--- config.mk ---
export PLATFORM = ihp-sg13g2
export DESIGN_NAME = cpu_ctrl_seq_flat
export DESIGN_NICKNAME = d
export VERILOG_FILES = /design/src/rtl/cpu_ctrl_seq_if.sv /design/src/rtl/cpu_ctrl_seq.sv /design/src/flat_wrapper.sv
export SDC_FILE = /design/constraint.sdc
export NUM_CORES = 1
export LEC_CHECK = 0
export ABC_CLOCK_PERIOD_IN_PS = 1300
export BUFFER_PORTS_ARGS = -buffer_cell sg13g2_buf_2
export CORE_ASPECT_RATIO = 1.1
export CORE_UTILIZATION = 45
export DETAILED_ROUTE_END_ITERATION = 12
export PLACE_DENSITY = 0.79
export SYNTH_ARGS = -nofsm -noshare
export SYNTH_HDL_FRONTEND = slang
export SYNTH_SLANG_ARGS = --single-unit
export TNS_END_PERCENT = 20
--- constraint.sdc ---
create_clock -name clk -period 1.3 [get_ports clk]
set_input_delay 0 -clock clk [delete_from_list [all_inputs] [get_ports clk]]
set_output_delay 0 -clock clk [all_outputs]
set_load 0.1 [all_outputs]
--- src/rtl/cpu_ctrl_seq_if.sv ---
// Sequencer <-> datapath/memory signal bundle: opcode, sign and memory-ready in,
// one-hot strobes, ALU op and status flags out.
interface cpu_ctrl_seq_if #(
    parameter int OPW = 8
);
    logic           start;
    logic [OPW-1:0] ir_opcode;
    logic           acc_sign;
    logic           mem_ready;
    logic [11:0]    ctrl;
    logic [2:0]     alu_op;
    logic           busy;
    logic           halted;
    logic           mem_err;
    logic           illegal;

    modport master (
        input  start, ir_opcode, acc_sign, mem_ready,
        output ctrl, alu_op, busy, halted, mem_err, illegal
    );

    modport slave (
        output start, ir_opcode, acc_sign, mem_ready,
        input  ctrl, alu_op, busy, halted, mem_err, illegal
    );
endinterface

--- src/rtl/cpu_ctrl_seq.sv ---
// Hardwired fetch/decode/execute microsequencer for the accumulator CPU (optional macro CU_STEP_EN adds single-step PAUSE).
// Latency: Moore outputs from the state register; NOP 4, JMP 5, STORE 7, ADD/SUB 8, LOAD 9 cycles at zero wait.
// Backpressure: memory states hold on mem_ready=0 and fault after MEM_TIMEOUT wait cycles.
module cpu_ctrl_seq #(
    parameter int MEM_TIMEOUT = 15,
    parameter int OPW         = 8
) (
    input  logic          clk,
    input  logic          rst_n,
`ifdef CU_STEP_EN
    input  logic          step,
`endif
    cpu_ctrl_seq_if.master bus
);

    typedef enum logic [3:0] {
        S_IDLE, S_F0, S_F1, S_F2, S_D0,
        S_MA, S_ST_MBR, S_ST_WR, S_RD, S_BR, S_CLR, S_ALU, S_JMP,
        S_HALT, S_FAULT
`ifdef CU_STEP_EN
        , S_PAUSE
`endif
    } state_t;

    typedef enum logic [1:0] {K_STORE, K_LOAD, K_ADD, K_SUB} kind_t;

    // Where a finished instruction goes to start the next fetch.
`ifdef CU_STEP_EN
    localparam state_t S_NEXT = S_PAUSE;
`else
    localparam state_t S_NEXT = S_F0;
`endif

    localparam logic [7:0] WAIT_LIMIT = 8'(MEM_TIMEOUT - 1);

    state_t     state_q, state_d;
    kind_t      kind_q, kind_d;
    logic [7:0] cnt_q, cnt_d;
    logic       illegal_q, illegal_d;
    logic       in_wait;

    always_ff @(posedge clk) begin
        if (!rst_n) begin
            state_q   <= S_IDLE;
            kind_q    <= K_STORE;
            cnt_q     <= '0;
            illegal_q <= 1'b0;
        end else begin
            state_q   <= state_d;
            kind_q    <= kind_d;
            cnt_q     <= cnt_d;
            illegal_q <= illegal_d;
        end
    end

    always_comb begin
        state_d   = state_q;
        kind_d    = kind_q;
        cnt_d     = '0;
        illegal_d = illegal_q;
        in_wait   = 1'b0;

        case (state_q)
            S_IDLE:   if (bus.start) state_d = S_F0;
            S_F0:     state_d = S_F1;
            S_F1: begin
                in_wait = 1'b1;
                state_d = S_F2;
            end
            S_F2:     state_d = S_D0;
            S_D0: begin
                case (bus.ir_opcode)
                    OPW'(8'h00): state_d = S_NEXT;
                    OPW'(8'h01): begin kind_d = K_STORE; state_d = S_MA; end
                    OPW'(8'h02): begin kind_d = K_LOAD;  state_d = S_MA; end
                    OPW'(8'h03): begin kind_d = K_ADD;   state_d = S_MA; end
                    OPW'(8'h04): begin kind_d = K_SUB;   state_d = S_MA; end
                    OPW'(8'h05): state_d = S_JMP;
                    OPW'(8'h06): state_d = bus.acc_sign ? S_NEXT : S_JMP;
                    OPW'(8'h07): state_d = S_HALT;
                    default: begin
                        illegal_d = 1'b1;
                        state_d   = S_HALT;
                    end
                endcase
            end
            S_MA:     state_d = (kind_q == K_STORE) ? S_ST_MBR : S_RD;
            S_ST_MBR: state_d = S_ST_WR;
            S_ST_WR: begin
                in_wait = 1'b1;
                state_d = S_NEXT;
            end
            S_RD: begin
                in_wait = 1'b1;
                state_d = S_BR;
            end
            S_BR:     state_d = (kind_q == K_LOAD) ? S_CLR : S_ALU;
            S_CLR:    state_d = S_ALU;
            S_ALU:    state_d = S_NEXT;
            S_JMP:    state_d = S_NEXT;
`ifdef CU_STEP_EN
            S_PAUSE:  if (step) state_d = S_F0;
`endif
            default:  state_d = state_q;
        endcase

        // Ready on the limit cycle still advances; only a missing ready faults.
        if (in_wait && !bus.mem_ready) begin
            if (cnt_q == WAIT_LIMIT) begin
                state_d = S_FAULT;
            end else begin
                state_d = state_q;
                cnt_d   = cnt_q + 8'd1;
            end
        end
    end

    always_comb begin
        bus.ctrl    = '0;
        bus.alu_op  = 3'b000;
        bus.busy    = !(state_q inside {S_IDLE, S_HALT, S_FAULT});
        bus.halted  = (state_q == S_HALT) || (state_q == S_FAULT);
        bus.mem_err = (state_q == S_FAULT);
        bus.illegal = illegal_q;

        case (state_q)
            S_F0:     bus.ctrl[0]  = 1'b1;
            S_F1:     bus.ctrl[2]  = 1'b1;
            S_F2: begin
                bus.ctrl[3] = 1'b1;
                bus.ctrl[1] = 1'b1;
            end
            S_MA:     bus.ctrl[4]  = 1'b1;
            S_ST_MBR: bus.ctrl[6]  = 1'b1;
            S_ST_WR:  bus.ctrl[5]  = 1'b1;
            S_RD:     bus.ctrl[2]  = 1'b1;
            S_BR:     bus.ctrl[7]  = 1'b1;
            S_CLR:    bus.ctrl[8]  = 1'b1;
            S_ALU: begin
                bus.ctrl[9] = 1'b1;
                bus.alu_op  = (kind_q == K_SUB) ? 3'b010 : 3'b001;
            end
            S_JMP:    bus.ctrl[10] = 1'b1;
            default:  bus.ctrl     = '0;
        endcase
    end

endmodule

--- src/flat_wrapper.sv ---
// flat-port wrapper written by rule: the top's interface ports become plain ports
module cpu_ctrl_seq_flat 
#(
    parameter int MEM_TIMEOUT = 15,
    parameter int OPW         = 8
)
  (clk, rst_n, bus_start, bus_ir_opcode, bus_acc_sign, bus_mem_ready, bus_ctrl, bus_alu_op, bus_busy, bus_halted, bus_mem_err, bus_illegal);
  cpu_ctrl_seq_if #(.OPW(OPW)) bus_i ();
  input  logic clk;
  input  logic rst_n;
  input wire logic [$bits(bus_i.start)-1:0] bus_start;
  input wire logic [$bits(bus_i.ir_opcode)-1:0] bus_ir_opcode;
  input wire logic [$bits(bus_i.acc_sign)-1:0] bus_acc_sign;
  input wire logic [$bits(bus_i.mem_ready)-1:0] bus_mem_ready;
  output wire logic [$bits(bus_i.ctrl)-1:0] bus_ctrl;
  output wire logic [$bits(bus_i.alu_op)-1:0] bus_alu_op;
  output wire logic [$bits(bus_i.busy)-1:0] bus_busy;
  output wire logic [$bits(bus_i.halted)-1:0] bus_halted;
  output wire logic [$bits(bus_i.mem_err)-1:0] bus_mem_err;
  output wire logic [$bits(bus_i.illegal)-1:0] bus_illegal;
  assign bus_i.start = bus_start;
  assign bus_i.ir_opcode = bus_ir_opcode;
  assign bus_i.acc_sign = bus_acc_sign;
  assign bus_i.mem_ready = bus_mem_ready;
  assign bus_ctrl = bus_i.ctrl;
  assign bus_alu_op = bus_i.alu_op;
  assign bus_busy = bus_i.busy;
  assign bus_halted = bus_i.halted;
  assign bus_mem_err = bus_i.mem_err;
  assign bus_illegal = bus_i.illegal;
  cpu_ctrl_seq #(.MEM_TIMEOUT(MEM_TIMEOUT), .OPW(OPW)) u_core (.clk(clk), .rst_n(rst_n), .bus(bus_i));
endmodule
# Word level (Yosys, flattened, before mapping)
# Index checks and enable logic that the tools add are counted.
# Widths: inputs -> output; s select.
classes:
  n_addsub: 1
  multipliers: 0
  div_mod_pow: 0
  magnitude_cmp: 0
  eq_ne: 26
  shift: 0
  muxes: 22
  bitwise_logic: 3
  reduce_logical: 19
op_table:
  columns: ["operator", "n"]
  rows:
  - ["$pmux 4 s11", 1]
  - ["$eq 8x3->1 const B", 4]
  - ["$eq 4x4->1 const B", 7]
  - ["$mux 4", 5]
  - ["$eq 4x3->1 const B", 4]
  - ["$eq 8x2->1 const B", 2]
  - ["$pmux 4 s4", 1]
  - ["$mux 1", 12]
  - ["$reduce_bool 12->1", 1]
  - ["$reduce_or 3->1", 3]
  - ["$add 8x1->8 const B", 1]
  - ["$eq 4x2->1 const B", 2]
  - ["$eq 8x1->1 const B", 1]
  - ["$eq 8x4->1 const B", 1]
  - ["$logic_not 8->1", 1]
  - ["$pmux 2 s4", 1]
  - ["$reduce_or 8->1", 1]
  - ["$eq 4x1->1 const B", 1]
  - ["$logic_not 4->1", 1]
  - ["$reduce_and 2->1", 2]
  - ["$reduce_bool 4->1", 1]
  - ["$reduce_or 4->1", 1]
  - ["$mux 3", 1]
  - ["$ne 3x2->1 const B", 1]
  - ["other kinds (12)", 15]
word_totals:
  ff_bits: 15
  latch_bits: 0
  ram_bits: 0
  mem_bits_ro: 0
  inputBits: 13
  output_inout_bits: 19
  elab_cells: 75
  mem_count: 0

# Longest topological paths before layout
# Gate-level depths: netlist of run 1.
depth:
  word_depth: 6
  ltp_mapped: 6
  ltp_nobuf: 5

# Worst setup path after synthesis of run 1
# Ideal clock, no wire load.
synth_path:
  kind: "reg2out"
  from: "reg u_core.state_q[1]"
  to: "out bus_busy"
  arrival_ps: 1710
  required_ps: 1300
  setup_slack_ps: -410
  stages_incl_launch_ff: 5
  path_buffers: 1
  path_cell_list: "dfrbpq_1 buf_2 xnor2_1 nor2_1 a21oi_1"
synth_between:
  elab_chain_len: 3
  word_cells_on_any_way: 5
  cone_classes: "2 x eq/ne; 3 x reduce/logical"
synth_lines:
  columns: ["item", "line", "source"]
  rows:
  - ["start, declared", "cpu_ctrl_seq.sv:36", "state_t state_q, state_d;"]
  - ["start signal, assigned", "cpu_ctrl_seq.sv:49", "state_q <= state_d;"]
  - ["$eq 4x4->1 / $logic_not 4->1 (equally long branches)", "cpu_ctrl_seq.sv:121", "bus.busy = !(state_q inside {S_IDLE, S_HALT, S_FAULT});"]
  - ["$reduce_bool 3->1 *", "cpu_ctrl_seq.sv:121", null]
  - ["$logic_not 1->1 *", "cpu_ctrl_seq.sv:121", null]
  - ["end, declared", "flat_wrapper.sv:17", "output wire logic [$bits(bus_i.busy)-1:0] bus_busy;"]
# Every way passes the cells marked *; elsewhere a longest branch is shown, timed or not.

# Final worst setup path of run 1
layout_path:
  from: "reg u_core.state_q[1]"
  to: "out bus_alu_op[1]"
layout_between:
  elab_chain_len: 2
layout_lines:
  columns: ["item", "line", "source"]
  rows:
  - ["$eq 4x4->1", "cpu_ctrl_seq.sv:126", "case (state_q)"]
  - ["$mux 3", "cpu_ctrl_seq.sv:126", null]
  - ["end, declared", "flat_wrapper.sv:16", "output wire logic [$bits(bus_i.alu_op)-1:0] bus_alu_op;"]
# No other way between the ends.

==> results.ini, run 1 <==
[detailed_routing]
wl_per_cell_um = 20.3
metal2Wirelength_mm = 2.45
wl_metal3_mm = 1.61
routed_wl_mm = 4.16
dr_wl_metal4_um = 88
final_antenna_net_count = 0
drt-pass1-iter-count = 4
drt-initial-drc-count = 110
via_per_inst = 5.56
vias = 1140
drcViolationCount = 0

[yosys]
ys_top_cells_by_area = dfrbpq_1, nor2_1, o21ai_1
synth_top_area_share_pct = 36.2
synthCells = 154
ys.warnings.count = 1
synth_comb_area_leader = simple AND/OR/NAND/NOR gates
synth_area_leader_cell = dfrbpq_1
synth_compound_area_share_pct = 14.9
netlist_area_mm2 = 0.00203
ys_types = 32
synth_mux_area_share_pct = 0.893
ys_seq_area_share_pct = 36.2
synth-simple-area-share_pct = 34.6
avgSynthCellArea_um2 = 13.2
ys_ff_latch = 15
synth_xor_area_share_pct = 7.14

[setup_path]
path_cells = buf_4, buf_1, nand2_1, or2_1, inv_1, and3_1, buf_8
worstSetupEndpointType = output port
required_ns = 1.30
worst_path_largest_cell_delay_ns = 0.24
cp.arrival_ns = 1.19
crit_family = buffers and inverters
critPathBufInv = 4
crit_path_max_fanout = 7
slowest_stage = dfrbpq_1
start_kind = register
critPathKind = register to output port

[placement]
gp_congestion = 0.541
place_area_mm2 = 0.00241
dp.final_hpwl_mm = 3.43
port_buffers = 29
preCtsSetupSlack_ns = 0.0501

[sta]
setup_viol = 0
rsz0062_at_grt = false
worst_pin_slew_ns = 0.293
drv_slew = 0
fanout_violations = 0
min_period_ns = 1.19
max_slew_margin_pct = 88.3
hold_violations = 0
timing.final.crit_share_pct = 91.5
fin_tns_setup_ns = 0
skew_ns = 0.00709
max_freq_ghz = 0.841
timing.final.ws_setup_ns = 0.110

[die]
start_util_pct = 47.1
taps = 0
die_x_um = 99.1
coreArea_mm2 = 0.00431
die_h_um = 105
io_pins = 32
num_rows = 18
die_area_mm2 = 0.0104

[flow_run]
maxCapViolations = 0

[layout]
fin_nets = 219
final_util_pct = 57.8
diodes = 0
regArea_um2 = 735
fillers = 245
multiInputGateArea_mm2 = 0.00119
final_area_mm2 = 0.00249
drive_above_1_share_pct = 22.0
area_growth_pct = 22.7

[grt]
antenna_found_initial = 0
grt_pass1_wl_mm = 6.78
overflow = 0
grt_max_degree = 9
grt_pass1_vias = 1181
grt_usage_pct = 5.91

[clock_network]
clock_path_buffers = 2
cts_buffers = 5
cts_setup_buffers = 0
cts_hold_buf = 0
cts_root_buf = buf_2
clock_latency_ns = 0.18
cts_sinks = 15
h-tree-depth = 2
clk_pin_slew_ns = 0.05
cts_tree = done

[worst_hold_path]
worstHoldPathType = primary input to register

[power]
p_leak_nw = 123
powerDensity_mw_per_mm2 = 899
vdd_drop_max_mv = 8.99

[run_status]
status = completed

cells in the final DEF, fill, tap and decap left out, types with 3 or more instances in the layout:
cell type / instances
xor2_1: 6
and2_1: 4
a22oi_1: 3
o21ai_1: 14
a21oi_1: 7
nor2_2: 3
nand4_1: 4
buf_2: 35
tiehi: 15
nor3_1: 8
nor4_1: 3
nor2_1: 22
xnor2_1: 4
nand2_1: 12
buf_1: 5
a221oi_1: 4
nand2b_1: 7
dfrbpq_1: 15
inv_1: 10
nand3_1: 5
synthesized netlist by cell type:
library cell	count
inv_1	9
a22oi_1	3
or2_1	2
a21oi_1	8
o21ai_1	14
buf_4	1
nor4_1	3
nand2_1	12
nand3_1	5
a21o_1	1
dfrbpq_1	15
nor3_1	8
or3_1	2
a221oi_1	4
nand4_1	4
nor2_2	1
mux2_1	1
xor2_1	6
tiehi	1
nor2b_1	1
buf_2	3
and3_1	2
nor2b_2	1
nand2b_1	8
nor2_1	24
nand3b_1	1
xnor2_1	4
buf_1	3
nand2b_2	1
tielo	1
and2_1	4
nand2_2	1
sequential cells by signal, indices dropped and copies added, names as in the netlist:
signal	count
u_core.cnt_q	8
u_core.bus.illegal	1
u_core.kind_q	2
u_core.state_q	4
area by class of cell:
class                           instances  share of cell area (%)
Timing Repair Buffer                   37                    13.9
Multi-Input combinational cell        121                    47.7
Sequential cell                        15                    29.5
Inverter                                9                    1.97
Clock inverter                          1                   0.218
Tie cell                               17                    4.95
Clock buffer                            5                    1.82
per-stage QoR:
stage	std cells	hold slack [ns]	power, W
after detailed placement	199	0.211	0.00203
after global placement	199	0.208	0.00200
after global routing	205	0.0139	0.00236
final	205	0.0224	0.00224
after floorplan	169	0.0905	0.00178
after CTS	205	0.0193	0.00221
worst reg2reg max path: cells and delay by family, from the launching register on:
kind,cells,stage delay (ns)
AOI/OAI and AO/OA,1,0.31
and+or+nand+nor,4,0.50
DFF,1,0.25
cells by family after synthesis:
logic type,count (synthesis)
DFF,15
xor gates and xnor gates,10
and+or+nand+nor,80
other,2
muxes,1
buffers and inverters,16
AOI/OAI and AO/OA,30
power breakdown:
group          internal, W  switching [W]  total [W]
Sequential        0.000725      0.0000597   0.000785
Combinational     0.000393       0.000888    0.00128
Clock            0.0000782      0.0000969   0.000175
Total              0.00120        0.00105    0.00224
per-layer routing:
layer	track usage (%)	share of wire, %	up-vias
Metal2	16.2	59	500
Metal3	8.37	39	20
Metal4	0	2.1	0
Metal1	-	-	620
Metal5	0	0	-
repair_timing:
action	CTS	global route
endpoints found under the hold margin	0	0
pin swaps	0	1
endpoints found under the setup margin	1	7
gates resized for setup	1	7
path summary, 6_finish.rpt:
check,from,endpoint,slack (ns),cells after the start
min reg2reg,u_core.bus.illegal,u_core.bus.illegal,0.29,2
max,u_core.state_q[1],bus_alu_op[1],0.11,7
max reg2reg,u_core.state_q[0],u_core.cnt_q[7],0.11,5
min,rst_n,u_core.state_q[3],0.02,2
No activity file was read; power rests on OpenSTA's default activity.
==> run 2: changes to the inputs <==
--- a/config.mk
+++ b/config.mk
@@ -5,10 +5,11 @@
 export SDC_FILE = /design/constraint.sdc
 export NUM_CORES = 1
 export LEC_CHECK = 0
-export ABC_CLOCK_PERIOD_IN_PS = 1300
+export ABC_CLOCK_PERIOD_IN_PS = 1230
 export BUFFER_PORTS_ARGS = -buffer_cell sg13g2_buf_2
 export CORE_ASPECT_RATIO = 1.1
 export CORE_UTILIZATION = 45
+export CTS_BUF_LIST = sg13g2_buf_16
 export DETAILED_ROUTE_END_ITERATION = 12
 export PLACE_DENSITY = 0.79
 export SYNTH_ARGS = -nofsm -noshare
==> constraint.sdc (replaced) <==
create_clock -name clk -period 1.23 [get_ports clk]
set_input_delay 0 -clock clk [delete_from_list [all_inputs] [get_ports clk]]
set_output_delay 0 -clock clk [all_outputs]
set_load 0.1 [all_outputs]
==> run 2 against run 1 <==
Largest cell class unchanged. First-iteration DRC count rose by 28%. Non-clock buffer count rose by 6. Core utilization rose by 5.4 points. Sequential cell count did not move. Total power rose by 34%. Sequential share of layout area fell by 2.5 points. Final area rose by 9.4%. Hold slack improved by 0.057 ns. Global-route usage rose by 0.41 points. Clock skew fell by 0.0055 ns. Clock-buffer cell count did not move. Via count rose by 6.7%.
==> results.ini, run 2 (synthesis results as in run 1) <==
[run_status]
status = completed

[layout]
drive_above_1_share_pct = 22.3  ; +0.32 points
fin_nets = 225  ; +2.7%
largest_register_ff_count = 8  ; unchanged
top_register = u_core.cnt_q
fin_cells = 211  ; +2.9%
final_util_pct = 63.3  ; +5.4 points
area_growth_pct = 34.2
layout_commonest_cell = buf_2
fillers = 231  ; -5.7%
layout_common_cells = buf_2, nor2_1, dfrbpq_1, tiehi, o21ai_1
final_area_mm2 = 0.00273  ; +9.4%
diodes = 0  ; unchanged
reg_top3 = u_core.cnt_q x8, u_core.state_q x4, u_core.kind_q x2

[detailed_routing]
drt-initial-drc-count = 141  ; +28%
routed_wl_mm = 4.37  ; +5.1%
drcViolationCount = 0  ; unchanged
final_antenna_net_count = 0  ; unchanged
vias = 1216  ; +6.7%
drt-pass1-iter-count = 4  ; unchanged
via_per_inst = 5.76  ; +3.6%
wl_per_cell_um = 20.7  ; +2.1%

[sta]
timing.final.crit_share_pct = 95.9
fanout_violations = 0  ; unchanged
max_slew_margin_pct = 91.1  ; +2.8 points
rsz0062_at_grt = true
skew_ns = 0.00159  ; -0.00549 ns
max_freq_ghz = 0.847
setup_viol = 0  ; unchanged
worst_pin_slew_ns = 0.222  ; -0.0707 ns
drv_slew = 0  ; unchanged
fin_tns_setup_ns = 0  ; unchanged
min_period_ns = 1.18
hold_violations = 0  ; unchanged

[die]
taps = 0  ; unchanged
die_x_um = 99.1  ; unchanged
coreArea_mm2 = 0.00431  ; unchanged
die_h_um = 105  ; unchanged
io_pins = 32  ; unchanged
die_area_mm2 = 0.0104  ; unchanged
num_rows = 18  ; unchanged
start_util_pct = 47.1  ; unchanged

[setup_path]
worst_path_largest_cell_delay_ns = 0.21  ; -0.03 ns
cpMostUsedCell = inv_1
path_cells = buf_2, buf_1, inv_1, nand2_1, or2_1, inv_1, and3_1, buf_8
cp.arrival_ns = 1.18  ; about the same
slowest_stage = dfrbpq_1
critPathKind = register to output port
required_ns = 1.23  ; -0.07 ns
crit_path_max_fanout = 8  ; +1
start_kind = register
worstSetupEndpointType = output port

[clock_network]
clock_latency_ns = 0.13  ; -0.05 ns
cts_sinks = 15  ; unchanged
cts_buffers = 5  ; unchanged
cts_root_buf = buf_16
cts_tree = done
clock_path_buffers = 2  ; unchanged
h-tree-depth = 2  ; unchanged
clk_pin_slew_ns = 0.02  ; -0.03 ns

[power]
p_leak_nw = 116  ; -5.9%
powerDensity_mw_per_mm2 = 1100  ; +22%
vdd_drop_max_mv = 12.7  ; +41%

[grt]
grt_pass1_vias = 1221  ; +3.4%
grt_pass1_wl_mm = 7.26  ; +7.1%
overflow = 0  ; unchanged
grt_usage_pct = 6.32  ; +0.41 points
antenna_found_initial = 0  ; unchanged
grt_max_degree = 9  ; unchanged

[placement]
port_buffers = 29  ; unchanged
gp_congestion = 0.529  ; -2.1%
dp.final_hpwl_mm = 3.48  ; +1.4%
dp.cells = 203  ; +2.0%
place_area_mm2 = 0.00245  ; +1.6%

[flow_run]
maxCapViolations = 0  ; unchanged

[worst_hold_path]
worstHoldPathType = primary input to register

[run 2: cell types whose count changed in the layout (fill, tap and decap cells not counted)]
cell and delta:
nor2_2 +2, nor2_1 -2, buf_4 +1, buf_2 -5
buf_1 +5, nand2b_2 -1, nand2b_1 +1, buf_16 +5
[run 2: per-layer routing]
metal | wire (um) | track usage (%) | part of all wire, % | vias up
Metal4 | 179 | 0.426 | 4.1 | 0
Metal1 | - | - | - | 631
Metal5 | 0 | 0 | 0 | -
Metal2 | 2530 | 17.6 | 58 | 549
Metal3 | 1650 | 8.41 | 38 | 36
[run 2: layout make-up]
class	instances	area, um2	share of cell area (%)
Clock buffer	5	227	8.32
Timing Repair Buffer	43	397	14.6
Sequential cell	15	735	26.9
Inverter	9	49.0	1.80
Multi-Input combinational cell	121	1190	43.6
Tie cell	17	123	4.52
Clock inverter	1	5.44	0.200
[run 2: power by group]
group,switching (W),internal (W)
registers,0.0000699,0.000772
clock network,0.000172,0.000592
logic,0.000953,0.000440
total,0.00119,0.00180
[run 2: critical path: cells and delay by family, from the launching register on]
family                 cells  cell delay (ns)
flip-flops                 1             0.21
buffers and inverters      5             0.45
AND/OR/NAND/NOR            3             0.39
[run 2: final timing paths]
check	from	endpoint	slack, ns	cells past startpoint
worst max-delay path	u_core.state_q[2]	bus_alu_op[1]	0.05	8
worst min-delay path	rst_n	u_core.state_q[3]	0.08	2
worst max register to register	u_core.state_q[3]	u_core.state_q[3]	0.06	7
worst min register to register	u_core.bus.illegal	u_core.bus.illegal	0.29	2
[run 2: repair_timing]
action | in CTS | in global routing
hold buffers | 0 | 0
setup buffers | 0 | 2
gates resized for setup | 3 | 4
hold endpoints to repair | 0 | 0
setup endpoints to repair | 1 | 14
pin swaps | 0 | 1
[run 2: through the flow]
step | worst slack (ns) | power, W | hold WS [ns]
after global placement | 0.0922 | 0.00215 | 0.212
after CTS | 0.0259 | 0.00296 | 0.0849
final | 0.0499 | 0.00300 | 0.0799
after detailed placement | 0.0380 | 0.00218 | 0.223
after global routing | -0.0237 | 0.00314 | 0.0842
after floorplan | -0.224 | 0.00189 | 0.0905
==> run 3: changes to the inputs <==
--- a/config.mk
+++ b/config.mk
@@ -6,12 +6,14 @@
 export NUM_CORES = 1
 export LEC_CHECK = 0
 export ABC_CLOCK_PERIOD_IN_PS = 1230
-export BUFFER_PORTS_ARGS = -buffer_cell sg13g2_buf_2
+export BUFFER_PORTS_ARGS = -buffer_cell sg13g2_buf_4
 export CORE_ASPECT_RATIO = 1.1
 export CORE_UTILIZATION = 45
 export CTS_BUF_LIST = sg13g2_buf_16
 export DETAILED_ROUTE_END_ITERATION = 12
+export HOLD_SLACK_MARGIN = 0.08
 export PLACE_DENSITY = 0.79
+export SLEW_MARGIN = 20
 export SYNTH_ARGS = -nofsm -noshare
 export SYNTH_HDL_FRONTEND = slang
 export SYNTH_SLANG_ARGS = --single-unit
==> run 3 against run 2 <==
Critical path depth shrank 3. Total power is 1.7% higher. Global-route usage down 0.21 points. Die area unchanged. Hold slack gained 0.054 ns. Critical path type is now register to register. Sequential power increased by 2%. Sequential share of layout area fell by 1.3 points. Combinational power grew 3%. Wire length shrank 1.8%. Cell count is 1.9% lower. Register-to-register slack worse by 0.02 ns. Non-clock buffer count shrank 4.
==> results.ini, run 3 (synthesis results as in run 1) <==
[sta]
worst_pin_slew_ns = 0.215  ; -0.00677 ns
min_period_ns = 1.19  ; +0.00713 ns
rsz0062_at_grt = true
max_freq_ghz = 0.842  ; -0.60%
max_slew_margin_pct = 91.4  ; +0.27 points
drv_slew = 0  ; unchanged
setup_viol = 0  ; unchanged
timing.final.crit_share_pct = 96.5  ; +0.58 points
skew_ns = 0.00122  ; -0.000373 ns
hold_violations = 0  ; unchanged
fin_tns_setup_ns = 0  ; unchanged
whs_ns = 0.134  ; +0.0540 ns
fanout_violations = 0  ; unchanged

[layout]
reg_top3 = u_core.cnt_q x8, u_core.state_q x4, u_core.kind_q x2
diodes = 0  ; unchanged
layout_common_cells = buf_4, nor2_1, dfrbpq_1, tiehi, o21ai_1
drive_above_1_share_pct = 22.7  ; +0.43 points
area_growth_pct = 41.1
largest_register_ff_count = 8  ; unchanged
fin_nets = 221  ; -1.8%
layout_commonest_cell = buf_4
final_area_mm2 = 0.00287  ; +5.1%
top_register = u_core.cnt_q
fin_cells = 207  ; -1.9%

[setup_path]
rr_endpoint = u_core.state_q[2]
critPathBufInv = 1  ; -4
rrSetupSlack_ns = 0.04  ; -0.02 ns
r2r-start = u_core.state_q[0]
required_ns = 1.22  ; about the same
crit_family = simple AND/OR/NAND/NOR gates
start_kind = register
ff2ff_path_depth = 5  ; -2
critPathKind = register to register
slowest_stage = dfrbpq_1
path_depth = 5  ; -3
cp.arrival_ns = 1.18  ; about the same
worstSetupEndpointType = register
path_cells = buf_1, nand2b_1, nor4_1, nor2b_1, a221oi_1
worst_path_largest_cell_delay_ns = 0.26  ; +0.05 ns
crit_path_max_fanout = 8  ; unchanged

[clock_network]
h-tree-depth = 2  ; unchanged
cts_buffers = 5  ; unchanged
clock_path_buffers = 2  ; unchanged
cts_tree = done
clock_latency_ns = 0.13  ; about the same
clk_pin_slew_ns = 0.02  ; about the same
cts_sinks = 15  ; unchanged
cts_root_buf = buf_16

[detailed_routing]
via_per_inst = 5.80  ; +0.67%
routed_wl_mm = 4.29  ; -1.8%
dr_wl_metal4_um = 150  ; -16%
metal2Wirelength_mm = 2.49  ; -1.7%
drt-initial-drc-count = 76  ; -46%
drt-pass1-iter-count = 4  ; unchanged
vias = 1201  ; -1.2%
wl_per_cell_um = 20.7  ; about the same
final_antenna_net_count = 0  ; unchanged
drcViolationCount = 0  ; unchanged
highest_layer = Metal4
wl_metal3_mm = 1.65  ; -0.36%

[power]
combPwrFrac_pct = 46.8  ; +0.4 points
vdd_drop_max_mv = 9.26  ; -27%
p_seq_share_pct = 28.0  ; about the same
pwr-share-clk_pct = 25.1  ; -0.4 points
p_leak_nw = 110  ; -5.5%
p_sw_w = 0.00119  ; -0.58%
power.share.switching_pct = 38.9  ; -0.88 points
intPower_w = 0.00186  ; +3.2%
powerDensity_mw_per_mm2 = 1060  ; -3.3%

[die]
die_x_um = 99.1  ; unchanged
start_util_pct = 47.1  ; unchanged
die_h_um = 105  ; unchanged
io_pins = 32  ; unchanged
taps = 0  ; unchanged
num_rows = 18  ; unchanged
coreArea_mm2 = 0.00431  ; unchanged
die_area_mm2 = 0.0104  ; unchanged

[placement]
dp.cells = 199  ; -2.0%
gp_congestion = 0.529  ; unchanged
dp.final_hpwl_mm = 3.44  ; -1.3%
port_buffers = 29  ; unchanged
place_area_mm2 = 0.00259  ; +5.9%

[worst_hold_path]
min_from = bus_ir_opcode[0]
holdPathStages = 4  ; +2
hold_end = u_core.kind_q[0]
worstHoldPathType = primary input to register

[grt]
overflow = 0  ; unchanged
grt_usage_pct = 6.11  ; -0.21 points
grt_pass1_vias = 1167  ; -4.4%
grt_pass1_wl_mm = 7.02  ; -3.4%
antenna_found_initial = 0  ; unchanged
grt_max_degree = 9  ; unchanged

[run_status]
status = completed

[flow_run]
maxCapViolations = 0  ; unchanged

==> run 3: cell type report <==
class,instances,area [um2]
inverters,9,49.0
tie cells,17,123
flip-flops and latches,15,735
multi-input cells,121,1200
clock inverters,1,5.44
fillers,227,1440
clock buffers,5,227
repair buffers,39,532
==> run 3: how the worst max path moves through the flow <==
stage,end,startpoint
after CTS,u_core.kind_q[1],u_core.state_q[2]
after floorplan,bus_ctrl[0],u_core.state_q[0]
after detailed placement,u_core.kind_q[1],u_core.state_q[2]
after global routing,u_core.state_q[2],u_core.state_q[0]
after global placement,u_core.kind_q[1],u_core.state_q[2]
final,u_core.state_q[2],u_core.state_q[0]
==> run 3: power by group through the flow <==
stage / combinational, W / clock, W / sequential, W
after global placement: 0.00137 / 0 / 0.000850
final: 0.00143 / 0.000765 / 0.000855
after detailed placement: 0.00139 / 0 / 0.000854
after global routing: 0.00152 / 0.000793 / 0.000866
after CTS: 0.00140 / 0.000776 / 0.000850
after floorplan: 0.00104 / 0 / 0.000845
==> run 3: layer usage <==
layer	global-route usage, %	up-vias
Metal2	17.2	538
Metal3	8.19	34
Metal1	-	629
Metal5	0	-
Metal4	0.142	0
==> run 3: metrics by stage <==
| stage | utilization, % | power [W] | worst slack, ns |
|---|---|---|---|
| CTS | 65.8 | 0.00303 | 0.0150 |
| finish | 66.5 | 0.00305 | 0.0428 |
| floorplan | - | 0.00189 | -0.224 |
| detailed placement | 60.1 | 0.00225 | 0.0301 |
| global route | 66.5 | 0.00318 | -0.0590 |
| global placement | 60.1 | 0.00222 | 0.0756 |
==> run 3: worst min-delay path: stages <==
cell and delay (ns):
buf_4 0.08, inv_1 0.06, a21oi_1 0.05, nor2_1 0.03
==> run 3: what timing repair did <==
item,in CTS,in global routing
hold endpoints to repair,3,0
resized for setup,0,4
hold buffers,1,0
setup endpoints to repair,0,14
setup buffers,0,1
